Note: the PDK is modified. The flow below ran on IHP SG13G2 with a modified .lib file, in which the cells' delays, pin capacitances and power were randomly rescaled. The results are therefore not those of the original IHP SG13G2. The other PDK files (.lef, .gds, wire RC) are unchanged.

--- src/rtl/kitchen_link_pkg.sv ---
`default_nettype none
// ============================================================================
//  Module   : kitchen_link_pkg
//  Purpose  : Shared constants and types for the kitchen link arbiter:
//             arbitration mode codes, default idle byte, FSM state encoding
//             and a clog2 helper that never returns zero.
//  Ports    : (package, no ports)
//  Revision : 1.0  initial release
// ============================================================================
package kitchen_link_pkg;

   // Arbitration mode codes on arb_mode_i; code 3 behaves like ARB_PRIO.
   localparam logic [1:0] ARB_PRIO  = 2'd0;
   localparam logic [1:0] ARB_RR    = 2'd1;
   localparam logic [1:0] ARB_FORCE = 2'd2;

   localparam logic [7:0] DEFAULT_IDLE_BYTE = 8'h00;

   typedef enum logic [0:0] {
      ST_IDLE = 1'b0,
      ST_SEND = 1'b1
   } link_state_e;

   // Index width for a set of n items; a single item still needs one bit.
   function automatic int clog2_min1(input int n);
      return (n <= 1) ? 1 : $clog2(n);
   endfunction

endpackage : kitchen_link_pkg
`default_nettype wire

--- src/rtl/kitchen_link_fifo.sv ---
`default_nettype none
// ============================================================================
//  Module   : kitchen_link_fifo
//  Purpose  : Synchronous single-clock FIFO holding queued command bytes for
//             one arbiter channel.
//  Ports    : clock_i, reset_i        clock, sync active-high reset
//             push_i, data_i          write request and byte
//             pop_i                   remove head entry
//             flush_i                 discard all entries (beats push/pop)
//             full_o, empty_o         occupancy flags
//             head_o                  oldest entry (valid when !empty_o)
//  Revision : 1.0  initial release
// ============================================================================
module kitchen_link_fifo #(
   parameter int DATA_W     = 8,
   parameter int FIFO_DEPTH = 4
) (
   input  logic              clock_i,
   input  logic              reset_i,
   input  logic              push_i,
   input  logic [DATA_W-1:0] data_i,
   input  logic              pop_i,
   input  logic              flush_i,
   output logic              full_o,
   output logic              empty_o,
   output logic [DATA_W-1:0] head_o
);

   localparam int AW = $clog2(FIFO_DEPTH);

   // Pointers carry one extra wrap bit so full and empty are distinguishable
   // when the address fields are equal.
   logic [AW:0]       wr_ptr_q, wr_ptr_d;
   logic [AW:0]       rd_ptr_q, rd_ptr_d;
   logic [DATA_W-1:0] mem_q [FIFO_DEPTH];

   logic push_ok;
   logic pop_ok;

   assign empty_o = (wr_ptr_q == rd_ptr_q);
   assign full_o  = (wr_ptr_q[AW] != rd_ptr_q[AW]) &&
                    (wr_ptr_q[AW-1:0] == rd_ptr_q[AW-1:0]);
   assign head_o  = mem_q[rd_ptr_q[AW-1:0]];

   // No simultaneous pop-and-push bypass at full: a full FIFO refuses pushes.
   assign push_ok = push_i && !full_o && !flush_i;
   assign pop_ok  = pop_i && !empty_o && !flush_i;

   always_comb begin
      wr_ptr_d = wr_ptr_q;
      rd_ptr_d = rd_ptr_q;
      if (flush_i) begin
         wr_ptr_d = '0;
         rd_ptr_d = '0;
      end else begin
         if (push_ok) wr_ptr_d = wr_ptr_q + 1'b1;
         if (pop_ok)  rd_ptr_d = rd_ptr_q + 1'b1;
      end
   end

   always_ff @(posedge clock_i) begin
      if (reset_i) begin
         wr_ptr_q <= '0;
         rd_ptr_q <= '0;
      end else begin
         wr_ptr_q <= wr_ptr_d;
         rd_ptr_q <= rd_ptr_d;
      end
   end

   // Storage needs no reset; contents are only visible through the pointers.
   always_ff @(posedge clock_i) begin
      if (push_ok) mem_q[wr_ptr_q[AW-1:0]] <= data_i;
   end

endmodule : kitchen_link_fifo
`default_nettype wire

--- src/rtl/kitchen_link_arbiter.sv ---
`default_nettype none
// ============================================================================
//  Module   : kitchen_link_arbiter
//  Purpose  : N-channel command arbiter in front of the UART transmitter.
//             Each channel queues bytes in its own FIFO; one byte at a time
//             is granted (fixed priority / round-robin / forced) and held on
//             uart_bits_o until the UART acknowledges it. Also captures the
//             returned game-state byte with an update strobe and counter.
//  Ports    : clock_i, reset_i        clock, sync active-high reset
//             ch_valid_i/ch_bits_i    per-channel push request and byte
//             ch_ready_o              per-channel FIFO not full
//             arb_mode_i, force_ch_i  arbitration mode and forced channel
//             flush_i                 per-channel FIFO clear
//             uart_bits_o             byte to UART (IDLE_BYTE when idle)
//             uart_ready_i            UART byte-complete pulse
//             in_flight_o, grant_ch_o byte being presented and its owner
//             rx_bits_i, rx_valid_i   received byte from UART
//             fb_bits_o, fb_strobe_o, fb_count_o   feedback capture
//             overflow_o              sticky push-while-full flags
//  Revision : 1.0  initial release
// ============================================================================
module kitchen_link_arbiter
   import kitchen_link_pkg::*;
#(
   parameter int                NUM_CH     = 2,
   parameter int                DATA_W     = 8,
   parameter int                FIFO_DEPTH = 4,
   parameter logic [DATA_W-1:0] IDLE_BYTE  = DATA_W'(DEFAULT_IDLE_BYTE),
   parameter int                CH_W       = clog2_min1(NUM_CH)
) (
   input  logic                     clock_i,
   input  logic                     reset_i,
   input  logic [NUM_CH-1:0]        ch_valid_i,
   input  logic [NUM_CH*DATA_W-1:0] ch_bits_i,
   output logic [NUM_CH-1:0]        ch_ready_o,
   input  logic [1:0]               arb_mode_i,
   input  logic [CH_W-1:0]          force_ch_i,
   input  logic [NUM_CH-1:0]        flush_i,
   output logic [DATA_W-1:0]        uart_bits_o,
   input  logic                     uart_ready_i,
   output logic                     in_flight_o,
   output logic [CH_W-1:0]          grant_ch_o,
   input  logic [DATA_W-1:0]        rx_bits_i,
   input  logic                     rx_valid_i,
   output logic [DATA_W-1:0]        fb_bits_o,
   output logic                     fb_strobe_o,
   output logic [15:0]              fb_count_o,
   output logic [NUM_CH-1:0]        overflow_o
);

   // ------------------------------------------------------------------
   // Per-channel FIFOs and overflow flags
   // ------------------------------------------------------------------
   logic [NUM_CH-1:0] full_w;
   logic [NUM_CH-1:0] empty_w;
   logic [NUM_CH-1:0] pop_w;
   logic [DATA_W-1:0] head_w [NUM_CH];
   logic [NUM_CH-1:0] overflow_q;

   link_state_e       state_q, state_d;
   logic [DATA_W-1:0] out_q, out_d;
   logic [CH_W-1:0]   grant_q, grant_d;
   logic [CH_W-1:0]   rr_ptr_q, rr_ptr_d;
   logic              gnt_flushed_q, gnt_flushed_d;
   logic              ack_w;

   // Acknowledge is only meaningful while a byte is on the wire.
   assign ack_w = (state_q == ST_SEND) && uart_ready_i;

   generate
      for (genvar i = 0; i < NUM_CH; i++) begin : g_ch
         // A flush of the granted channel mid-send leaves the byte on the
         // wire but must not pop whatever was pushed after the flush.
         assign pop_w[i] = ack_w && (grant_q == CH_W'(i)) &&
                           !gnt_flushed_q && !flush_i[i];

         kitchen_link_fifo #(
            .DATA_W     (DATA_W),
            .FIFO_DEPTH (FIFO_DEPTH)
         ) u_fifo (
            .clock_i (clock_i),
            .reset_i (reset_i),
            .push_i  (ch_valid_i[i]),
            .data_i  (ch_bits_i[i*DATA_W +: DATA_W]),
            .pop_i   (pop_w[i]),
            .flush_i (flush_i[i]),
            .full_o  (full_w[i]),
            .empty_o (empty_w[i]),
            .head_o  (head_w[i])
         );

         always_ff @(posedge clock_i) begin
            if (reset_i || flush_i[i]) begin
               overflow_q[i] <= 1'b0;
            end else if (ch_valid_i[i] && full_w[i]) begin
               overflow_q[i] <= 1'b1;
            end
         end
      end
   endgenerate

   assign ch_ready_o = ~full_w;
   assign overflow_o = overflow_q;

   // ------------------------------------------------------------------
   // Channel selection
   // ------------------------------------------------------------------
   // A channel being flushed this cycle is not offered for grant, so a
   // byte that is about to be discarded never reaches the UART.
   logic [NUM_CH-1:0] elig_w;
   logic              found_w;
   logic [CH_W-1:0]   sel_w;

   assign elig_w = ~empty_w & ~flush_i;

   always_comb begin
      int idx;
      found_w = 1'b0;
      sel_w   = '0;
      idx     = 0;
      case (arb_mode_i)
         ARB_RR: begin
            for (int k = 0; k < NUM_CH; k++) begin
               idx = (int'(rr_ptr_q) + k) % NUM_CH;
               if (!found_w && elig_w[idx]) begin
                  found_w = 1'b1;
                  sel_w   = CH_W'(idx);
               end
            end
         end
         ARB_FORCE: begin
            if ((int'(force_ch_i) < NUM_CH) && elig_w[force_ch_i]) begin
               found_w = 1'b1;
               sel_w   = force_ch_i;
            end
         end
         default: begin
            for (int k = NUM_CH - 1; k >= 0; k--) begin
               if (elig_w[k]) begin
                  found_w = 1'b1;
                  sel_w   = CH_W'(k);
               end
            end
         end
      endcase
   end

   // ------------------------------------------------------------------
   // Transmit FSM
   // ------------------------------------------------------------------
   always_comb begin
      state_d       = state_q;
      out_d         = out_q;
      grant_d       = grant_q;
      rr_ptr_d      = rr_ptr_q;
      gnt_flushed_d = gnt_flushed_q;
      case (state_q)
         ST_IDLE: begin
            if (found_w) begin
               state_d       = ST_SEND;
               out_d         = head_w[sel_w];
               grant_d       = sel_w;
               gnt_flushed_d = 1'b0;
               if (arb_mode_i == ARB_RR) begin
                  rr_ptr_d = (sel_w == CH_W'(NUM_CH - 1)) ? '0 : sel_w + 1'b1;
               end
            end
         end
         ST_SEND: begin
            if (flush_i[grant_q]) gnt_flushed_d = 1'b1;
            if (uart_ready_i) begin
               // Returning through IDLE guarantees one idle byte between
               // consecutive grants.
               state_d       = ST_IDLE;
               out_d         = IDLE_BYTE;
               gnt_flushed_d = 1'b0;
            end
         end
         default: begin
            state_d = ST_IDLE;
            out_d   = IDLE_BYTE;
         end
      endcase
   end

   always_ff @(posedge clock_i) begin
      if (reset_i) begin
         state_q       <= ST_IDLE;
         out_q         <= IDLE_BYTE;
         grant_q       <= '0;
         rr_ptr_q      <= '0;
         gnt_flushed_q <= 1'b0;
      end else begin
         state_q       <= state_d;
         out_q         <= out_d;
         grant_q       <= grant_d;
         rr_ptr_q      <= rr_ptr_d;
         gnt_flushed_q <= gnt_flushed_d;
      end
   end

   assign uart_bits_o = out_q;
   assign in_flight_o = (state_q == ST_SEND);
   assign grant_ch_o  = grant_q;

   // ------------------------------------------------------------------
   // Feedback capture (independent of the transmit path)
   // ------------------------------------------------------------------
   logic [DATA_W-1:0] fb_bits_q;
   logic              fb_strobe_q;
   logic [15:0]       fb_count_q;

   always_ff @(posedge clock_i) begin
      if (reset_i) begin
         fb_bits_q   <= '0;
         fb_strobe_q <= 1'b0;
         fb_count_q  <= '0;
      end else begin
         fb_strobe_q <= rx_valid_i;
         if (rx_valid_i) begin
            fb_bits_q  <= rx_bits_i;
            fb_count_q <= fb_count_q + 16'd1;
         end
      end
   end

   assign fb_bits_o   = fb_bits_q;
   assign fb_strobe_o = fb_strobe_q;
   assign fb_count_o  = fb_count_q;

endmodule : kitchen_link_arbiter
`default_nettype wire

--- config.mk ---
export PLATFORM = ihp-sg13g2
export DESIGN_NAME = kitchen_link_arbiter
export DESIGN_NICKNAME = d
export VERILOG_FILES = /design/src/rtl/kitchen_link_pkg.sv /design/src/rtl/kitchen_link_fifo.sv /design/src/rtl/kitchen_link_arbiter.sv
export SDC_FILE = /design/constraint.sdc
export NUM_CORES = 1
export LEC_CHECK = 0
export BUFFER_PORTS_ARGS = -buffer_cell sg13g2_buf_2
export CAP_MARGIN = 20
export CORE_AREA = 35 35 206 209
export DETAILED_ROUTE_END_ITERATION = 8
export DIE_AREA = 0 0 241 244
export GPL_TIMING_DRIVEN = 0
export LIB_FILES = /design/modified/sg13g2_stdcell_typ_1p20V_25C.lib
export SYNTH_ARGS = -nofsm -noshare
export SYNTH_HDL_FRONTEND = slang
export SYNTH_SLANG_ARGS = --single-unit
--- constraint.sdc ---
create_clock -name clock_i -period 2.6 [get_ports clock_i]
set_clock_uncertainty 0.05 [all_clocks]
set_input_delay 0.13 -clock clock_i [delete_from_list [all_inputs] [get_ports clock_i]]
set_output_delay 0.13 -clock clock_i [all_outputs]
set_load 0.02 [all_outputs]
--- ihp-sg13g2_excerpts/config.mk ---
# Excerpt of ihp-sg13g2/config.mk
# A value set with ?= is a default, which the design's own settings replace.
export DONT_USE_CELLS += \
sg13g2_lgcp_1 \
sg13g2_sighold \
sg13g2_slgcp_1 \
sg13g2_dfrbp_2
export CORE_MARGIN ?= 17.5
export PLACE_DENSITY ?= 0.65
export MIN_ROUTING_LAYER    ?= Metal2
export MAX_ROUTING_LAYER    ?= Metal5
--- ihp-sg13g2_excerpts/tech.lef ---
# Excerpt of ihp-sg13g2/lef/sg13g2_tech.lef
LAYER Metal1
  TYPE ROUTING ;
  DIRECTION HORIZONTAL ;
  PITCH 0.42 ;
  WIDTH 0.16 ;
END Metal1
LAYER Metal2
  TYPE ROUTING ;
  DIRECTION VERTICAL ;
  PITCH 0.48 ;
  WIDTH 0.20 ;
END Metal2
LAYER Metal3
  TYPE ROUTING ;
  DIRECTION HORIZONTAL ;
  PITCH 0.42 ;
  WIDTH 0.20 ;
END Metal3
LAYER Metal4
  TYPE ROUTING ;
  DIRECTION VERTICAL ;
  PITCH 0.48 ;
  WIDTH 0.20 ;
END Metal4
LAYER Metal5
  TYPE ROUTING ;
  DIRECTION HORIZONTAL ;
  PITCH 0.42 ;
  WIDTH 0.20 ;
END Metal5
# Excerpt of ihp-sg13g2/lef/sg13g2_stdcell.lef
SITE CoreSite
  CLASS CORE ;
  SIZE 0.48 BY 3.78 ;
END CoreSite
--- ihp-sg13g2_excerpts/setRC.tcl ---
# Excerpt of ihp-sg13g2/setRC.tcl
# kohm/um and pF/um, for estimates until the routed wires are extracted.
set_layer_rc -layer Metal2 -resistance 2.53519E-03 -capacitance 1.69121E-04
set_layer_rc -layer Metal3 -resistance 1.54329E-03 -capacitance 1.82832E-04
set_layer_rc -layer Metal4 -resistance 6.31424E-04 -capacitance 1.66454E-04
set_layer_rc -layer Metal5 -resistance 6.84051E-04 -capacitance 8.57431E-05
set_wire_rc -signal -resistance 2.07259E-03 -capacitance 1.73072E-04
set_wire_rc -clock -resistance 2.48603E-03 -capacitance 1.44812E-04
--- ihp-sg13g2_excerpts/modified/cells.lib ---
/* modified .lib: these are not the original PDK's values */
/* Excerpt of the modified library that the flow read. It holds, for a selection of cell families,
   the type with the most instances after synthesis of run 1. It also covers part of the worst setup
   path after synthesis of run 1. Delay tables are given for some arcs of that path, cut to the rows
   and columns near its slews and loads. Of an arc's conditions, only those that set its delay on
   the path are kept. The other tables are samples, cut to their first index points. Everything else
   is left out. */
/* /design/modified/sg13g2_stdcell_typ_1p20V_25C.lib (modified) */
library (sg13g2_stdcell_typ_1p20V_25C) {
  delay_model : table_lookup;
  capacitive_load_unit (1,pf);
  leakage_power_unit : "1pW";
  time_unit : "1ns";
  voltage_unit : "1V";
  input_threshold_pct_fall : 50;
  input_threshold_pct_rise : 50;
  nom_voltage : 1.2;
  output_threshold_pct_fall : 50;
  output_threshold_pct_rise : 50;
  slew_lower_threshold_pct_fall : 20;
  slew_lower_threshold_pct_rise : 20;
  slew_upper_threshold_pct_fall : 80;
  slew_upper_threshold_pct_rise : 80;
  power_lut_template (POWER_7x7ds1) {
    variable_1 : input_transition_time;
    variable_2 : total_output_net_capacitance;
  }
  lu_table_template (TIMING_DELAY_7x7ds1) {
    variable_1 : input_net_transition;
    variable_2 : total_output_net_capacitance;
  }
  power_lut_template (passive_POWER_7x1ds1) {
    variable_1 : input_transition_time;
  }
  cell (sg13g2_a21oi_1) {
    area : 9.072;
    cell_leakage_power : 61.8176;
    pin (Y) {
      direction : "output";
      function : "!((A1*A2)+B1)";
    }
    pin (A1) {
      direction : "input";
      capacitance : 0.00334545;
    }
    pin (A2) {
      direction : "input";
      capacitance : 0.00338493;
    }
    pin (B1) {
      direction : "input";
      capacitance : 0.0031949;
    }
  }
  cell (sg13g2_a221oi_1) {
    area : 14.5152;
    pin (Y) {
      direction : "output";
      function : "!((A1*A2)+(B1*B2)+C1)";
      timing () {
        related_pin : "A2";
        timing_sense : negative_unate;
        timing_type : combinational;
        when : "(A1 * B1 * !B2 * !C1)";
        cell_rise (TIMING_DELAY_7x7ds1) {
          index_1 ("0.0186, 0.0966");
          index_2 ("0.001, 0.0234");
          values ( \
            "0.237242, 0.636558", \
            "0.297776, 0.699606" \
          );
        }
      }
    }
    pin (A1) {
      direction : "input";
      capacitance : 0.00329287;
    }
    pin (A2) {
      direction : "input";
      capacitance : 0.00333274;
    }
    pin (B1) {
      direction : "input";
      capacitance : 0.00324623;
    }
    pin (B2) {
      direction : "input";
      capacitance : 0.00335285;
    }
    pin (C1) {
      direction : "input";
      capacitance : 0.00317005;
    }
  }
  cell (sg13g2_and2_1) {
    area : 9.072;
    cell_leakage_power : 52.2918;
    pin (X) {
      direction : "output";
      function : "(A*B)";
      timing () {
        related_pin : "A";
        timing_sense : positive_unate;
        timing_type : combinational;
        cell_rise (TIMING_DELAY_7x7ds1) {
          index_1 ("0.0186, 0.0966");
          index_2 ("0.001, 0.0234");
          values ( \
            "0.0861867, 0.175607", \
            "0.128033, 0.218719" \
          );
        }
      }
    }
    pin (A) {
      direction : "input";
      capacitance : 0.00269511;
    }
    pin (B) {
      direction : "input";
      capacitance : 0.00268829;
    }
  }
  cell (sg13g2_buf_1) {
    area : 7.2576;
    cell_leakage_power : 56.2617;
    pin (X) {
      direction : "output";
      function : "A";
    }
    pin (A) {
      direction : "input";
      capacitance : 0.00244446;
    }
  }
  cell (sg13g2_buf_16) {
    area : 45.36;
    pin (X) {
      direction : "output";
      function : "A";
      timing () {
        related_pin : "A";
        timing_sense : positive_unate;
        timing_type : combinational;
        cell_fall (TIMING_DELAY_7x7ds1) {
          index_1 ("0.0186, 0.0966, 0.174");
          index_2 ("0.001, 0.3744");
          values ( \
            "0.0978405, 0.200818", \
            "0.155243, 0.260226", \
            "0.193356, 0.301504" \
          );
        }
      }
    }
    pin (A) {
      direction : "input";
      capacitance : 0.0184139;
    }
  }
  cell (sg13g2_buf_4) {
    area : 14.5152;
    pin (X) {
      direction : "output";
      function : "A";
      timing () {
        related_pin : "A";
        timing_sense : positive_unate;
        timing_type : combinational;
        cell_rise (TIMING_DELAY_7x7ds1) {
          index_1 ("0.0186, 0.0966, 0.174");
          index_2 ("0.001, 0.0936");
          values ( \
            "0.109837, 0.227032", \
            "0.174471, 0.293499", \
            "0.220207, 0.343068" \
          );
        }
      }
    }
    pin (A) {
      direction : "input";
      capacitance : 0.00399832;
    }
  }
  cell (sg13g2_dfrbpq_1) {
    area : 48.9888;
    cell_leakage_power : 270.573;
    pin (Q) {
      direction : "output";
      function : "IQ";
      timing () {
        related_pin : "CLK";
        timing_sense : non_unate;
        timing_type : rising_edge;
        cell_fall (TIMING_DELAY_7x7ds1) {
          index_1 ("0.0186, 0.0966, 0.174");
          index_2 ("0.001, 0.0234");
          values ( \
            "0.237599, 0.322042", \
            "0.295517, 0.380154", \
            "0.334453, 0.419045" \
          );
        }
      }
    }
    pin (CLK) {
      direction : "input";
      capacitance : 0.00310204;
      internal_power () {
        rise_power (passive_POWER_7x1ds1) {
          index_1 ("0.0186, 0.0966, 0.174");
          values ( \
            "0.0128143, 0.0123662, 0.0123968" \
          );
        }
      }
    }
    pin (D) {
      direction : "input";
      capacitance : 0.00158997;
    }
    pin (RESET_B) {
      direction : "input";
      capacitance : 0.00569706;
    }
    ff (IQ,IQN) {
      clear : "RESET_B'";
      clocked_on : "CLK";
      next_state : "D";
    }
  }
  cell (sg13g2_inv_1) {
    area : 5.4432;
    cell_leakage_power : 25.8313;
    pin (Y) {
      direction : "output";
      function : "!(A)";
      timing () {
        related_pin : "A";
        timing_sense : negative_unate;
        timing_type : combinational;
        cell_rise (TIMING_DELAY_7x7ds1) {
          index_1 ("0.0186, 0.0966");
          index_2 ("0.001, 0.0234");
          values ( \
            "0.0341374, 0.140929", \
            "0.0661234, 0.211449" \
          );
        }
      }
    }
    pin (A) {
      direction : "input";
      capacitance : 0.00240866;
    }
  }
  cell (sg13g2_mux2_1) {
    area : 18.144;
    cell_leakage_power : 100.999;
    pin (X) {
      direction : "output";
      function : "(!S*A0)+(S*A1)";
      timing () {
        related_pin : "A0";
        timing_sense : positive_unate;
        timing_type : combinational;
        cell_rise (TIMING_DELAY_7x7ds1) {
          index_1 ("0.0186, 0.0966");
          index_2 ("0.001, 0.0234, 0.039");
          values ( \
            "0.132196, 0.250364, 0.32464", \
            "0.191621, 0.310345, 0.384783" \
          );
        }
      }
      internal_power () {
        related_pin : "S";
        rise_power (POWER_7x7ds1) {
          index_1 ("0.0186, 0.0966, 0.174");
          index_2 ("0.001, 0.0234, 0.039");
          values ( \
            "0.00825986, 0.00860621, 0.00863123", \
            "0.00817674, 0.00850552, 0.00855867", \
            "0.00814835, 0.0084127, 0.00846876" \
          );
        }
      }
    }
    pin (A0) {
      direction : "input";
      capacitance : 0.00264152;
    }
    pin (A1) {
      direction : "input";
      capacitance : 0.00274038;
    }
    pin (S) {
      direction : "input";
      capacitance : 0.00479779;
    }
  }
  cell (sg13g2_nand2_1) {
    area : 7.2576;
    cell_leakage_power : 61.7467;
    pin (Y) {
      direction : "output";
      function : "!(A*B)";
    }
    pin (A) {
      direction : "input";
      capacitance : 0.00222217;
    }
    pin (B) {
      direction : "input";
      capacitance : 0.00229315;
    }
  }
  cell (sg13g2_nand3_1) {
    area : 9.072;
    pin (Y) {
      direction : "output";
      function : "!(A*B*C)";
      timing () {
        related_pin : "C";
        timing_sense : negative_unate;
        timing_type : combinational;
        cell_rise (TIMING_DELAY_7x7ds1) {
          index_1 ("0.0186, 0.0966");
          index_2 ("0.001, 0.0234, 0.039");
          values ( \
            "0.0423719, 0.129457, 0.188245", \
            "0.0833674, 0.188449, 0.248461" \
          );
        }
      }
    }
    pin (A) {
      direction : "input";
      capacitance : 0.00221742;
    }
    pin (B) {
      direction : "input";
      capacitance : 0.00231731;
    }
    pin (C) {
      direction : "input";
      capacitance : 0.00229396;
    }
  }
  cell (sg13g2_nor2_1) {
    area : 7.2576;
    cell_leakage_power : 58.0465;
    pin (Y) {
      direction : "output";
      function : "!(A+B)";
      timing () {
        related_pin : "A";
        timing_sense : negative_unate;
        timing_type : combinational;
        cell_rise (TIMING_DELAY_7x7ds1) {
          index_1 ("0.0186, 0.0966");
          index_2 ("0.001, 0.0234");
          values ( \
            "0.0528544, 0.217875", \
            "0.0826694, 0.25709" \
          );
        }
      }
    }
    pin (A) {
      direction : "input";
      capacitance : 0.00288865;
    }
    pin (B) {
      direction : "input";
      capacitance : 0.00277311;
    }
  }
  cell (sg13g2_o21ai_1) {
    area : 9.072;
    cell_leakage_power : 48.1232;
    pin (Y) {
      direction : "output";
      function : "!((A1+A2)*B1)";
      timing () {
        related_pin : "A1";
        timing_sense : negative_unate;
        timing_type : combinational;
        cell_rise (TIMING_DELAY_7x7ds1) {
          index_1 ("0.0186, 0.0966, 0.174");
          index_2 ("0.001, 0.0234, 0.039");
          values ( \
            "0.0909044, 0.304133, 0.450138", \
            "0.129674, 0.348204, 0.494594", \
            "0.154882, 0.38592, 0.532847" \
          );
        }
      }
    }
    pin (A1) {
      direction : "input";
      capacitance : 0.00343898;
    }
    pin (A2) {
      direction : "input";
      capacitance : 0.00340741;
    }
    pin (B1) {
      direction : "input";
      capacitance : 0.00327382;
    }
  }
  cell (sg13g2_or2_1) {
    area : 9.072;
    cell_leakage_power : 83.8734;
    pin (X) {
      direction : "output";
      function : "(A+B)";
    }
    pin (A) {
      direction : "input";
      capacitance : 0.00204906;
    }
    pin (B) {
      direction : "input";
      capacitance : 0.00190661;
    }
  }
  cell (sg13g2_or4_1) {
    area : 14.5152;
    pin (X) {
      direction : "output";
      function : "(A+B+C+D)";
      timing () {
        related_pin : "B";
        timing_sense : positive_unate;
        timing_type : combinational;
        cell_fall (TIMING_DELAY_7x7ds1) {
          index_1 ("0.0966, 0.174");
          index_2 ("0.001, 0.0234");
          values ( \
            "0.315934, 0.44831", \
            "0.346039, 0.479343" \
          );
        }
      }
    }
    pin (A) {
      direction : "input";
      capacitance : 0.00214792;
    }
    pin (B) {
      direction : "input";
      capacitance : 0.00207263;
    }
    pin (C) {
      direction : "input";
      capacitance : 0.00204544;
    }
    pin (D) {
      direction : "input";
      capacitance : 0.0019773;
    }
  }
  cell (sg13g2_tiehi) {
    area : 7.2576;
    cell_leakage_power : 42.9689;
    pin (L_HI) {
      direction : "output";
      function : "1";
    }
  }
  cell (sg13g2_xnor2_1) {
    area : 14.5152;
    cell_leakage_power : 107.122;
    pin (Y) {
      direction : "output";
      function : "!(A^B)";
      timing () {
        related_pin : "A";
        timing_sense : positive_unate;
        timing_type : combinational;
        when : "B";
        cell_fall (TIMING_DELAY_7x7ds1) {
          index_1 ("0.0186, 0.0966, 0.174");
          index_2 ("0.001, 0.0234");
          values ( \
            "0.0897032, 0.211617", \
            "0.134485, 0.256654", \
            "0.164019, 0.286791" \
          );
        }
      }
      internal_power () {
        related_pin : "B";
        rise_power (POWER_7x7ds1) {
          index_1 ("0.0186, 0.0966");
          index_2 ("0.001, 0.0234");
          values ( \
            "0.0070001, 0.00697101", \
            "0.00670337, 0.00684211" \
          );
        }
      }
    }
    pin (A) {
      direction : "input";
      capacitance : 0.00455365;
    }
    pin (B) {
      direction : "input";
      capacitance : 0.00412153;
    }
  }
}
(results with the modified .lib)
# Word level (Yosys, flattened, before mapping)
# Memory sizes are Yosys's and may differ from the RTL's. A register that Yosys moved wholly into a read port is not among the register bits.
# Cells that the tools add are included.
[word_totals]
memories = 2
mem_bits_rw = 64
reg_bits = 51
[memory_table]
columns = ["name", "depth", "word_bits", "rd", "rd_clocked_by_memory_dff", "write_ports", "line", "source"]
rows = [
  ["g_ch[0].u_fifo.mem_q", 4, 8, 1, 1, 1, "kitchen_link_fifo.sv:35", "logic [DATA_W-1:0] mem_q [FIFO_DEPTH];"],
  ["g_ch[1].u_fifo.mem_q", 4, 8, 1, 1, 1, "kitchen_link_fifo.sv:35", ""],
]
[classes]
order_cmp = 5
addsub = 7
reduce_logical = 36
n_eq_ne = 11
n_mux = 43
bitwise = 8
[ops]
columns = ["cell", "count"]
rows = [
  ["2-to-1 mux 8 bit", 5],
  ["2-to-1 mux 1 bit", 29],
  ["logical AND 1 bit", 20],
  ["adder 16 x 1 -> 16 bit (second input constant)", 1],
  ["one-hot mux 8 bit (2 select lines)", 1],
  ["adder 3 x 1 -> 3 bit (second input constant)", 4],
  ["zero test 1 bit", 8],
  ["2-to-1 mux 2 bit", 4],
  ["one-hot mux 1 bit (2 select lines)", 4],
  ["== test 3 bit", 2],
  ["< comparator 1 x 2 -> 1 bit (second input constant)", 3],
  ["NOT 2 bit", 3],
  ["AND reduction 2 bit", 3],
  ["== test 2 bit", 2],
  ["inequality test 2 bit (second input constant)", 2],
  ["OR reduction 2 bit", 2],
  ["< comparator 2 x 3 -> 1 bit (second input constant)", 1],
  ["inequality test 3 x 2 -> 1 bit (second input constant)", 1],
  ["AND reduction 3 bit", 1],
  ["adder 1 bit (second input constant)", 2],
  ["AND 2 bit", 1],
  ["== test 2 x 1 -> 1 bit (second input constant)", 1],
  ["== test 2 bit (second input constant)", 1],
  ["greater-or-equal comparator 2 bit (second input constant)", 1],
  ["5 further kinds", 8],
]

# Logic depth before layout (Yosys ltp)
# Gate-level depths: netlist of run 1.
[depth]
word_depth = 17
mapped_depth = 10
ltp_nobuf = 6

# By module
# From an unflattened synthesis of run 1, not the netlist that was laid out.
[hier_totals]
hier_cells = 441
area_unflattened_um2 = 10122.5
[by_module_without_submodules]
columns = ["module", "instances", "cells_each", "area_per_inst_um2"]
rows = [
  ["kitchen_link_fifo", 2, 122, 3316.7],
  ["kitchen_link_arbiter", 1, 197, 3489.1],
]

# Worst setup path before layout of run 1
# OpenSTA, ideal clock, no wires.
[synth_timing]
path_type = "flip-flop to flip-flop"
startpoint = "reg g_ch[0].u_fifo.wr_ptr_q[1]"
endpoint = "reg out_q[6] (netlist: uart_bits_o[6])"
synth_period_minus_slack_ns = 2.209
path_stages_with_launch = 10
t_arrival_ns = 1.897
path_slack_ns = 0.391
required_time_ns = 2.288
path_buffers = 4
cell_sequence = "dfrbpq_1 > buf_8 > xnor2_1 > nand3_1 > buf_4 > a22oi_1 > or4_1 > buf_8 > buf_16 > a221oi_1"
[synth_via]
elab_chain_len = 17
elab_cells_between_ends = 31
[synth_lines]
columns = ["item", "line", "source"]
rows = [
  ["from (decl)", "kitchen_link_fifo.sv:33", "logic [AW:0] wr_ptr_q, wr_ptr_d;"],
  ["from (signal assigned)", "kitchen_link_fifo.sv:66", "wr_ptr_q <= wr_ptr_d;"],
  ["== test 3 bit (*)", "kitchen_link_fifo.sv:40", "assign empty_o = (wr_ptr_q == rd_ptr_q);"],
  ["NOT 2 bit (*)", "kitchen_link_arbiter.sv:114", "assign elig_w = ~empty_w & ~flush_i;"],
  ["AND 2 bit (*)", "kitchen_link_arbiter.sv:114", ""],
  ["2-to-1 mux 1 bit (not written as such) (2 in series)", "kitchen_link_arbiter.sv:125", "if (!found_w && elig_w[idx]) begin"],
  ["2-to-1 mux 1 bit", "kitchen_link_arbiter.sv:125", ""],
  ["2-to-1 mux 1 bit", "kitchen_link_arbiter.sv:121", "case (arb_mode_i)"],
  ["zero test 1 bit", "kitchen_link_arbiter.sv:125", ""],
  ["logical AND 1 bit", "kitchen_link_arbiter.sv:125", ""],
  ["2-to-1 mux 1 bit", "kitchen_link_arbiter.sv:125", ""],
  ["one-hot mux 1 bit (2 select lines)", "kitchen_link_arbiter.sv:121", ""],
  ["NOT 1 -> 2 bit (not written as such)", "kitchen_link_arbiter.sv:161", "out_d = head_w[sel_w];"],
  ["2-to-1 mux 8 bit (not written as such) (3 in series)", "kitchen_link_arbiter.sv:161", ""],
  ["2-to-1 mux 8 bit", "kitchen_link_arbiter.sv:159", "if (found_w) begin"],
  ["one-hot mux 8 bit (2 select lines)", "kitchen_link_arbiter.sv:157", "case (state_q)"],
  ["to (signal assigned)", "kitchen_link_arbiter.sv:195", "out_q <= out_d;"],
  ["to (decl)", "kitchen_link_arbiter.sv:61", "logic [DATA_W-1:0] out_q, out_d;"],
]
# Every way passes the cells marked *; elsewhere a longest branch is shown, timed or not. The select of a mux whose other input is x is not followed.
# A chain may end at the register's enable or synchronous reset.

# Worst setup path after layout of run 1
[layout_timing]
startpoint = "reg g_ch[0].u_fifo.wr_ptr_q[1]"
endpoint = "reg out_q[0] (netlist: uart_bits_o[0])"
# The elaborated chain is that of the path after synthesis.

# The excerpt's cells in the synthesized netlist of run 1
[synth_cell_usage]
columns = ["cell", "count", "total_area_um2"]
rows = [
  ["dfrbpq_1", 119, 5829.7],
  ["mux2_1", 65, 1179.4],
  ["nand2_1", 34, 246.8],
  ["nor2_1", 33, 239.5],
  ["a21oi_1", 23, 208.7],
  ["buf_1", 20, 145.2],
  ["inv_1", 20, 108.9],
  ["xnor2_1", 18, 261.3],
  ["nand3_1", 12, 108.9],
  ["a221oi_1", 8, 116.1],
  ["and2_1", 4, 36.3],
  ["o21ai_1", 3, 27.2],
  ["or2_1", 3, 27.2],
  ["buf_4", 2, 29.0],
  ["buf_16", 1, 45.4],
  ["or4_1", 1, 14.5],
  ["tiehi", 1, 7.3],
  ["other types (15)", 86, 1433.2],
  ["all cells", 453, 10064.3],
]

# Cell delays on the worst setup path before layout of run 1
# OpenSTA, ideal clock, no wires.
[synth_launch]
path_type = "flip-flop to flip-flop"
launch_clk_at_ns = 0.0000
[synth_path_arcs]
columns = ["cell", "arc", "edges", "input_transition_ns", "load_pF", "cell_delay_ns"]
rows = [
  ["dfrbpq_1", "CLK to Q", "rise to fall", 0.0000, 0.0091, 0.2543],
  ["buf_8", "A to X", "fall to fall", 0.0581, 0.0200, 0.1373],
  ["xnor2_1", "A to Y", "fall to fall", 0.0378, 0.0088, 0.1434],
  ["nand3_1", "C to Y", "fall to rise", 0.0916, 0.0042, 0.0954],
  ["buf_4", "A to X", "rise to rise", 0.0684, 0.0119, 0.1651],
  ["a22oi_1", "A2 to Y", "rise to fall", 0.0489, 0.0046, 0.1520],
  ["or4_1", "B to X", "fall to fall", 0.1308, 0.0091, 0.3772],
  ["buf_8", "A to X", "fall to fall", 0.0942, 0.0463, 0.1787],
  ["buf_16", "A to X", "fall to fall", 0.0542, 0.0319, 0.1326],
  ["a221oi_1", "A2 to Y", "fall to rise", 0.0359, 0.0016, 0.2610],
]
[synth_capture]
t_arrival_ns = 1.8972
required_time_ns = 2.2882
path_slack_ns = 0.3910

(results with the modified .lib)
==> results of run 1 <==
[final timing paths]
kind	start	to	slack, ns	depth (start not counted)
setup / recovery	g_ch[0].u_fifo.wr_ptr_q[1]	uart_bits_o[0]	0.06	10
hold / removal	flush_i[1]	gnt_flushed_q	0.02	5
setup reg to reg	g_ch[0].u_fifo.wr_ptr_q[1]	uart_bits_o[0]	0.06	10
hold reg to reg	fb_count_o[15]	fb_count_o[15]	0.43	2
[power groups by stage]
stage	logic, mW	clock network (mW)	registers [mW]
3_3_place_gp	0.285	0	3.20
5_1_grt	0.368	3.01	3.18
2_1_floorplan	0.193	0	3.20
3_5_place_dp	0.296	0	3.21
6_report	0.338	2.89	3.17
4_1_cts	0.334	2.91	3.17
[cells in the final DEF, fill, tap and decap left out, drive strengths merged]
cell type | netlist | routed
nor4 | 7 | 7
nand3 | 12 | 12
nor2b | 4 | 4
dlygate4sd3 | 0 | 31
nand2 | 34 | 34
and2 | 4 | 4
tiehi | 1 | 119
a22oi | 4 | 4
inv | 21 | 21
buf | 33 | 181
nand4 | 7 | 7
and3 | 2 | 2
a221oi | 8 | 8
a21oi | 23 | 23
mux4 | 16 | 16
or3 | 2 | 2
mux2 | 65 | 65
or2 | 3 | 3
or4 | 1 | 1
o21ai | 3 | 3
xnor2 | 18 | 18
xor2 | 14 | 14
nand3b | 2 | 2
nand2b | 11 | 11
nor3 | 6 | 6
nor2 | 33 | 33
dfrbpq | 119 | 119
[cell type report]
| type | count | share of cell area, % |
|---|---|---|
| buffer | 32 | 2.66 |
| multi-input combinational | 279 | 27.0 |
| tie | 119 | 6.23 |
| clock buffer | 58 | 11.4 |
| timing repair buffer | 122 | 9.77 |
| sequential | 119 | 42.0 |
| inverter | 21 | 0.837 |
[kinds of logic (layout without fill, tap and decap cells)]
logic type,Yosys count,in the layout,synth area share [%]
AOI/OAI and AO/OA,38,38,3.93
buffers and inverters,54,233,4.81
and+or+nand+nor,128,128,10.9
DFF,119,119,57.9
other,1,119,0.0721
muxes,81,81,17.8
xor gates and xnor gates,32,32,4.62
[worst min-delay path, stage by stage]
cell     delay, ns
buf_2         0.14
nand2_1       0.08
o21ai_1       0.08
a21oi_1       0.17
nor3_1        0.06
[routing by layer]
layer | track usage (%) | vias up
Metal5 | 0 | -
Metal4 | 0 | 0
Metal3 | 6.70 | 36
Metal2 | 12.2 | 1797
Metal1 | - | 2153
[sequential cells by signal (all words and copies together) (netlist names), named ones only]
| signal | count |
|---|---|
| in_flight_o | 1 |
| gnt_flushed_q | 1 |
| fb_strobe_o | 1 |
| g_ch.u_fifo.wr_ptr_q | 6 |
| overflow_o | 2 |
| fb_count_o | 16 |
| grant_ch_o | 1 |
| g_ch.u_fifo.mem_q | 64 |
| g_ch.u_fifo.rd_ptr_q | 6 |
| uart_bits_o | 8 |
| fb_bits_o | 8 |
| rr_ptr_q | 1 |
[metrics by stage]
step,power [mW],instances
after detailed placement,3.50,656
after global placement,3.48,643
after floorplan,3.39,571
final,6.40,750
after CTS,6.42,746
after global routing,6.57,750
[repair_timing]
| action | in CTS | in global routing |
|---|---|---|
| setup buffers | 1 | 5 |
| endpoints found under the hold margin | 85 | 0 |
| pin swaps | 3 | 13 |
| gates resized for setup | 4 | 11 |
| hold buffers | 31 | 0 |
| setup endpoints to repair | 9 | 16 |
==> impl_results.md, run 1 <==
* Peak VDD IR at approximately 7.1 mV
* Final non-filler cell area at 13,900 um2
* Largest net degree at the start of global routing at 17
* Std-Cell Rows at 45
* Max_cap viols at 0
* Setup Total Neg Slack at 0 ns
* Fillers at 1,645
* Synth top area share at 57.9%
* RD Place Congestion at roughly 0.51
* Crit path largest cell delay at 0.39 ns
* Final wirelength at around 20 mm
* DIE AREA at 58,800 um2
* Nets@finish at 778
* Average vias per placed instance at around 5.3
* Top Layer Used: Metal4
* Syn Area/Cell at between 20 and 25 um2
* Worst EP required at 2.90 ns
* Synth cell count leaders: dfrbpq_1 (119), mux2_1 (65), nand2_1 (34), nor2_1 (33), a21oi_1 (23)
* Remaining global-route overflow at 0
* Multi-input logic area at 3750 um2
* Yosys reg bits at approximately 120
* Hold Path Class: primary input to flip-flop
* Most used DFF post-synth: dfrbpq_1
* P_leak at 737 nW
* Clk root buf: buf_8
* Synth Instances at 453
* Clock transition at path regs at about 0.04 ns
* WL per Instance at 26.8 um
* Diodes inserted at 0
* Least-Margin Pin Slew at 0.648 ns
* Final Hold Fails at 0
* Global-route wire length before repair at 30.2 mm
* Area grow syn2layout at 37.8%
* Initial core utilization at between 30% and 40%
* GRT Util Overall at 4.58%
* RSZ-0062 raised after global routing: true
* Util after Layout at a little under half
* CTS tree: built
* Peak Freq at 0.394 GHz
* Drt pass-1 iters at 4
* Buffer and inverter count on the worst path at 4
* Comb power frac at 5.3%
* Initial antenna violation count at 0
* Clock Power Share at 45.2%
* Core area at 29,100 um2
* DIE WIDTH at 241 um
* Port bufs at 72
* Share of post-route cells with drive strength above 1 at 20.5%
* Switch Pwr at roughly 1 mW
* WL Metal4 at around 270 um
* Tap cells at 0
* Final setup viols at 0
* Synth cell types at 32
* Post-synthesis sequential area ratio at 57.9%
* Die Span Y at 244 um
* Crit Path Class: flip-flop to flip-flop
* CP endpoint kind: flip-flop
* Register Area at 5830 um2
* Biggest area consumer among synthesized cells: dfrbpq_1
* CP Launch Type: flip-flop
* Htree depth at 5
* Most common cell in the synthesized netlist: dfrbpq_1
* Vias in the first global route at 4,190
* Later-pin clock latency in the skew report at 0.65 ns
* Vias at 3,986
* Cts bufs inserted at 49
* Final hold slack at around 0.024 ns
* CP cell instances: buf_8, xnor2_1, buf_1, nand4_1, nand4_1, and2_1, buf_8, buf_2, a21oi_1, a221oi_1
* Initial DRC count at around 180
* P per Cell Area at 461 nW/um2
* Metal2 wire length at 11.7 mm
* Crit path max-delay family: buffers and inverters
* Setup WS pre-CTS at -0.178 ns
* Worst Path Arrival at 2.83 ns
* Max-fanout violation count at 1
* Slew Limit Headroom at approximately three quarters
* Synthesis Warnings at 1
* Crit path max-delay cell type: a221oi_1
* Violated checks: max-fanout violations
* DP Wirelength at between 15 and 20 mm
* Residual DRC at 0
* DRT antenna net count at 0
* DR WL Metal3 at 8.14 mm
* Final Cycle Share at 97.6%
* Max FO, Critical Path at 8
* Netlist Area Pre-Place at 10,100 um2
* Setup ws final at approximately 0.064 ns
* Final count of pins violating max slew at 0
* Clock sinks at roughly 120
* Num ports at 74
* Max Root-Sink Buffers at 3
* Post-DP Area at between 10,000 and 15,000 um2
* Status: finished with violations
* Synth top area cells: dfrbpq_1 (58%), mux2_1 (12%), mux4_1 (6.1%), xnor2_1 (2.6%), nand2_1 (2.5%)
* Pint at 5.42 mW
* Net Sw Frac at 15.3%
* Minimum clock period at about 2.5 ns
* Sequential power share at 49.6%
(Power assumes the default switching activity.)
==> run 2: changes to the inputs <==
--- a/config.mk
+++ b/config.mk
@@ -5,11 +5,11 @@
 export SDC_FILE = /design/constraint.sdc
 export NUM_CORES = 1
 export LEC_CHECK = 0
-export BUFFER_PORTS_ARGS = -buffer_cell sg13g2_buf_2
 export CAP_MARGIN = 20
-export CORE_AREA = 35 35 206 209
+export CORE_AREA = 17 17 188 191
 export DETAILED_ROUTE_END_ITERATION = 8
-export DIE_AREA = 0 0 241 244
+export DIE_AREA = 0 0 205 208
+export DONT_BUFFER_PORTS = 1
 export GPL_TIMING_DRIVEN = 0
 export LIB_FILES = /design/modified/sg13g2_stdcell_typ_1p20V_25C.lib
 export SYNTH_ARGS = -nofsm -noshare
(results with the modified .lib)
==> run 2 against run 1 <==
Net effect:
- flip-flop and latch count unchanged
- combinational power down 12%
- worst hold slack worse by 0.029 ns
- largest power group unchanged
- largest cell class unchanged
- highest routed layer unchanged
- the flow finishes with violations (negative hold slack, max-fanout violations)
==> impl_results.md, run 2 (same netlist as run 1, synthesis figures left out) <==
* Status: finished with violations
* Violated checks: negative hold slack, max-fanout violations
* Clock sinks at 119 (unchanged)
* DRT antenna net count at 0 (unchanged)
* CP endpoint kind: flip-flop
* Largest net degree at the start of global routing at 17 (unchanged)
* DIE WIDTH at 205 um (-15%)
* Switch Pwr at 0.971 mW (-0.48%)
* Share of post-route cells with drive strength above 1 at 13.9% (-6.6 points)
* Comb power frac at 4.7% (-0.6 points)
* Clock Power Share at 45.3% (about the same)
* Final hold slack at -0.00545 ns (-0.0293 ns)
* CP Launch Type: flip-flop
* Final setup viols at 0 (unchanged)
* Vias at 3,807 (-4.5%)
* Final Cycle Share at 96.1% (-1.4 points)
* Nets@finish at 719 (-7.6%)
* Average vias per placed instance at 5.51 (+3.7%)
* Worst Path Arrival at 2.79 ns (-0.04 ns)
* Max FO, Critical Path at 4 (-4)
* Area grow syn2layout at 32.9%
* Layout Cells excl Fill at 691 (-7.9%)
* Max reg flops at 64 (unchanged)
* Setup ws final at 0.101 ns (+0.0376 ns)
* Max Root-Sink Buffers at 3 (unchanged)
* Critical Path Start: g_ch[0].u_fifo.rd_ptr_q[1]
* Initial DRC count at 137 (-23%)
* Worst EP required at 2.89 ns (about the same)
* Fillers at 1,663 (+1.1%)
* DIE AREA at 42,600 um2 (-27%)
* Cts bufs inserted at 49 (unchanged)
* Std-Cell Rows at 45 (unchanged)
* Num ports at 74 (unchanged)
* Worst flop-to-flop path startpoint: g_ch[0].u_fifo.rd_ptr_q[1]
* Port bufs at 0 (-100%)
* Residual DRC at 0 (unchanged)
* Slew Limit Headroom at 72.8% (-1.4 points)
* Most frequent cells in the layout: tiehi (119), dfrbpq_1 (110), mux2_1 (65)
* Final count of pins violating max slew at 0 (unchanged)
* Commonest non-fill, non-tap cell in the layout: tiehi
* Clk root buf: buf_8
* Initial core utilization at 34.7% (+0.098 points)
* Minimum clock period at 2.50 ns (-0.0376 ns)
* DP Wirelength at 13.3 mm (-11%)
* Vias in the first global route at 4,090 (-2.4%)
* Setup WS pre-CTS at -0.489 ns (-0.311 ns)
* P_leak at 754 nW (+2.3%)
* Diodes inserted at 0 (unchanged)
* RSZ-0062 raised after global routing: true
* Least-Margin Pin Slew at 0.683 ns (+0.0353 ns)
* Later-pin clock latency in the skew report at 0.65 ns (about the same)
* Drt pass-1 iters at 4 (unchanged)
* P per Cell Area at 477 nW/um2 (+3.3%)
* Sequential power share at 50.0% (+0.4 points)
* Placed cell count at 584 (-11%)
* Global-route wire length before repair at 29.2 mm (-3.3%)
* Clock transition at path regs at 0.04 ns (about the same)
* Die Span Y at 208 um (-15%)
* Peak VDD IR at 5.52 mV (-22%)
* Hold Path Class: primary input to flip-flop
* Tap cells at 0 (unchanged)
* Tot Pwr at 6.38 mW (-0.38%)
* Htree depth at 5 (unchanged)
* CTS tree: built
* Pint at 5.40 mW (-0.36%)
* Crit Path Class: flip-flop to flip-flop
* RD Place Congestion at 0.465 (-9.3%)
* Final wirelength at 19.0 mm (-5.7%)
* GRT Util Overall at 6.14% (+1.6 points)
* Final Hold Fails at 3 (+3)
* Initial antenna violation count at 0 (unchanged)
* Core area at 29,000 um2 (-0.28%)
* Peak Freq at 0.400 GHz (+1.5%)
* Max_cap viols at 0 (unchanged)
* Remaining global-route overflow at 0 (unchanged)
* WL per Instance at 27.5 um (+2.4%)
* Net Sw Frac at 15.2% (-0.015 points)
* Max-fanout violation count at 1 (unchanged)
* Worst Min Path Start: flush_i[0]
[run 2: layout make-up]
cell class,count,area (um2),area share (%)
clock buffers,58,1590,11.9
flip-flops and latches,119,5850,43.7
tie cells,119,864,6.46
inverters,21,116,0.868
plain buffers,28,285,2.13
multi-input cells,279,3800,28.4
repair buffers,67,880,6.58
[run 2: per-stage QoR]
step / instance area, um2 / setup TNS (ns) / utilization [%]
floorplan: 10900 / 0 / -
global placement: 10900 / 0 / 37.7
detailed placement: 11000 / -3.57 / 38.0
CTS: 13300 / 0 / 45.7
global route: 13400 / -1.07 / 46.1
finish: 13400 / 0 / 46.1
[run 2: path summary, 6_finish.rpt]
check / to / slack (ns) / cells after the start
worst max-delay path: uart_bits_o[3] / 0.10 / 8
worst min-delay path: g_ch[0].u_fifo.mem_q[0][3] / -0.005 / 3
worst max register to register: uart_bits_o[3] / 0.10 / 8
worst min register to register: g_ch[1].u_fifo.rd_ptr_q[2] / 0.46 / 2
[run 2: what timing repair did]
item | 4_1_cts | 5_1_grt
hold endpoints to repair | 102 | 0
endpoints found under the setup margin | 18 | 62
setup buffers | 15 | 10
hold buffers | 34 | 0
pin swaps | 7 | 14
resized for setup | 7 | 26
[run 2: power by group through the flow]
| stage | Combinational, mW | Clock (mW) | Sequential [mW] |
|---|---|---|---|
| finish | 0.298 | 2.89 | 3.19 |
| global route | 0.326 | 3.02 | 3.20 |
| CTS | 0.288 | 2.92 | 3.19 |
| detailed placement | 0.236 | 0 | 3.22 |
| global placement | 0.227 | 0 | 3.22 |
| floorplan | 0.193 | 0 | 3.20 |
[run 2: layer usage]
metal   global-route usage (%)  up-vias  wire (um)
Metal1                       -     2035          -
Metal2                    16.4     1722      11000
Metal3                    8.92       50       7690
Metal4                   0.180        0        274
Metal5                       0        -          0
[run 2: worst max-delay path, stage by stage (launching register included)]
cell and delay [ns]:
dfrbpq_1 0.32, xnor2_1 0.18, nand3_1 0.26, a22oi_1 0.32, or4_1 0.33, buf_8 0.19, buf_1 0.14, a21oi_2 0.08
a221oi_1 0.33
==> run 3: changes to the inputs <==
--- a/config.mk
+++ b/config.mk
@@ -5,13 +5,18 @@
 export SDC_FILE = /design/constraint.sdc
 export NUM_CORES = 1
 export LEC_CHECK = 0
+export ABC_AREA = 1
 export CAP_MARGIN = 20
-export CORE_AREA = 17 17 188 191
+export CELL_PAD_IN_SITES_DETAIL_PLACEMENT = 1
+export CELL_PAD_IN_SITES_GLOBAL_PLACEMENT = 1
+export CORE_AREA = 17 17 199 202
 export DETAILED_ROUTE_END_ITERATION = 8
-export DIE_AREA = 0 0 205 208
+export DIE_AREA = 0 0 216 219
 export DONT_BUFFER_PORTS = 1
 export GPL_TIMING_DRIVEN = 0
 export LIB_FILES = /design/modified/sg13g2_stdcell_typ_1p20V_25C.lib
+export PLACE_DENSITY_LB_ADDON = 0.1
 export SYNTH_ARGS = -nofsm -noshare
 export SYNTH_HDL_FRONTEND = slang
+export SYNTH_HIERARCHICAL = 1
 export SYNTH_SLANG_ARGS = --single-unit
(results with the modified .lib)
==> run 3 against run 2 <==
Net effect:
- the run ends with max-fanout violations unresolved
- worst setup slack improved by 0.060 ns
- clock power barely moved
- register-to-register slack improved by 0.11 ns
- critical path type is now flip-flop to primary output
- via count rose by 49%
==> impl_results.md, run 3 <==
* Post-synthesis sequential area ratio at 51.0% (-6.9 points)
* DIE WIDTH at 216 um (+5.4%)
* Final Cycle Share at 93.8% (-2.3 points)
* CP Launch Type: flip-flop
* Std-Cell Rows at 48 (+6.7%)
* Worst EP required at 2.42 ns (-0.47 ns)
* Max FO, Critical Path at 8 (+4)
* Port bufs at 0 (unchanged)
* Final non-filler cell area at 15,000 um2 (+12%)
* Synthesis Warnings at 5 (+4)
* Residual DRC at 0 (unchanged)
* Max reg flops at 64 (unchanged)
* Remaining global-route overflow at 0 (unchanged)
* Initial DRC count at 218 (+59%)
* Slew Limit Headroom at 85.2% (+12 points)
* Clock transition at path regs at 0.04 ns (about the same)
* Clock sinks at 119 (unchanged)
* Minimum clock period at 2.44 ns (-0.0601 ns)
* Synth top area share at 51.0% (-6.9 points)
* Diodes inserted at 0 (unchanged)
* Tap cells at 0 (unchanged)
* RSZ-0062 raised after global routing: false
* Synth top area cells: dfrbpq_1 (51%), nand2_1 (11%), nand4_1 (5.6%), nor2_1 (5.5%), o21ai_1 (5.2%)
* Average vias per placed instance at 5.51 (about the same)
* Post-DP Area at 12,600 um2 (+14%)
* Least-Margin Pin Slew at 0.371 ns (-0.312 ns)
* Syn Area/Cell at 14.9 um2 (-33%)
* Share of post-route cells with drive strength above 1 at 12.7% (-1.2 points)
* Synth cell types at 29 (-9.4%)
* GRT Util Overall at 7.99% (+1.8 points)
* Drt pass-1 iters at 5 (+1)
* Peak VDD IR at 6.61 mV (+20%)
* Max-fanout violation count at 1 (unchanged)
* CP endpoint kind: primary output
* R2R Setup Slk at 0.21 ns (+0.11 ns)
* Yosys reg bits at 119 (unchanged)
* Vias in the first global route at 6,152 (+50%)
* Most common cell in the synthesized netlist: nand2_1
* Nets@finish at 1,059 (+47%)
* Largest net degree at the start of global routing at 17 (unchanged)
* Crit Path Class: flip-flop to primary output
* DP Wirelength at 21.1 mm (+59%)
* Synth cell count leaders: nand2_1 (176), dfrbpq_1 (119), nor2_1 (86), inv_1 (70), o21ai_1 (66)
* DIE AREA at 47,300 um2 (+11%)
* DRT antenna net count at 0 (unchanged)
* Final wirelength at 28.0 mm (+47%)
* Initial antenna violation count at 0 (unchanged)
* Synth Instances at 769 (+70%)
* Final count of pins violating max slew at 0 (unchanged)
* Netlist Area Pre-Place at 11,400 um2 (+13%)
* Htree depth at 5 (unchanged)
* Biggest area consumer among synthesized cells: dfrbpq_1
* Clk root buf: buf_8
* RD Place Congestion at 0.541 (+16%)
* Vias at 5,684 (+49%)
* Violated checks: max-fanout violations
* Max Root-Sink Buffers at 3 (unchanged)
* Peak Freq at 0.410 GHz (+2.5%)
* Hold Path Class: primary input to flip-flop
* Later-pin clock latency in the skew report at 0.65 ns (about the same)
* Layout Cells excl Fill at 1,031 (+49%)
* Final setup viols at 0 (unchanged)
* Max_cap viols at 0 (unchanged)
* Most frequent cells in the layout: nand2_1 (175), tiehi (119), dfrbpq_1 (112)
* P per Cell Area at 432 nW/um2 (-9.5%)
* Final Hold Fails at 0 (-3)
* Status: finished with violations
* Most used DFF post-synth: dfrbpq_1
* Global-route wire length before repair at 43.1 mm (+47%)
* Area grow syn2layout at 31.4%
* Commonest non-fill, non-tap cell in the layout: nand2_1
* Worst Path Arrival at 2.26 ns (-0.53 ns)
* Cts bufs inserted at 49 (unchanged)
* Placed cell count at 925 (+58%)
* Core area at 32,900 um2 (+14%)
* WL per Instance at 27.1 um (-1.4%)
* CTS tree: built
* Initial core utilization at 34.7% (about the same)
* P_leak at 790 nW (+4.7%)
* Die Span Y at 219 um (+5.3%)
* Num ports at 74 (unchanged)
==> run 3: where the power goes <==
part,switching [mW],internal [mW]
clock network,0.796,2.12
logic,0.192,0.159
registers,0.0722,3.14
==> run 3: worst paths after layout <==
check        cells past startpoint                    endpoint                  startpoint
max                              9               ch_ready_o[1]  g_ch[1].u_fifo/wr_ptr_q[1]
min                              6                 in_flight_o                  force_ch_i
max reg2reg                     11              uart_bits_o[4]                   flip-flop
min reg2reg                      2  g_ch[0].u_fifo/mem_q[2][6]  g_ch[0].u_fifo/mem_q[2][6]
==> run 3: kinds of logic (layout without fill, tap and decap cells) <==
logic type      count (synthesis)  after routing  synth area share (%)
xor+xnor                        9              9                  1.14
simple gates                  432            432                  31.7
other cells                     3            119                 0.191
compound gates                 94             94                  7.53
flops                         119            119                  51.0
buf+inv                       112            258                  8.36
==> run 3: area by class of cell <==
| class | count | area (um2) |
|---|---|---|
| fillers | 2307 | 17900 |
| flip-flops and latches | 119 | 5840 |
| multi-input cells | 535 | 4620 |
| repair buffers | 88 | 1120 |
| tie cells | 119 | 864 |
| plain buffers | 37 | 546 |
| inverters | 75 | 434 |
| clock buffers | 58 | 1590 |
==> run 3: metal layers <==
layer / wire, um / part of all wire [%] / global-route usage (%)
Metal5: 0 / 0 / 0
Metal2: 14300 / 51 / 18.9
Metal4: 394 / 1.4 / 0.00939
Metal3: 13300 / 48 / 13.6
==> run 3: repair_timing <==
action | CTS | global route
hold endpoints to repair | 105 | 0
endpoints found under the setup margin | 26 | 19
pin swaps | 2 | 5
hold buffers | 40 | 0
setup buffers | 1 | 7
resized for setup | 14 | 26
==> run 3: through the flow <==
stage | setup TNS (ns) | hold slack (ns) | power, mW | worst slack, ns | utilization (%)
floorplan | 0 | 0.240 | 3.43 | 0.697 | -
detailed placement | -2.52 | 0.250 | 3.53 | -0.289 | 38.1
global placement | 0 | 0.247 | 3.50 | 0.215 | 37.3
CTS | 0 | 0.0590 | 6.51 | 0.00133 | 45.1
global route | 0 | 0.0597 | 6.69 | 0.0119 | 45.6
finish | 0 | 0.0277 | 6.48 | 0.161 | 45.6
==> run 3: critical path: stages (launching register included) <==
cell	delay, ns
dfrbpq_2	0.32
xnor2_1	0.17
nand3_1	0.21
buf_8	0.21
buf_16	0.13
buf_8	0.15
buf_16	0.14
buf_8	0.14
inv_2	0.08
inv_4	0.07
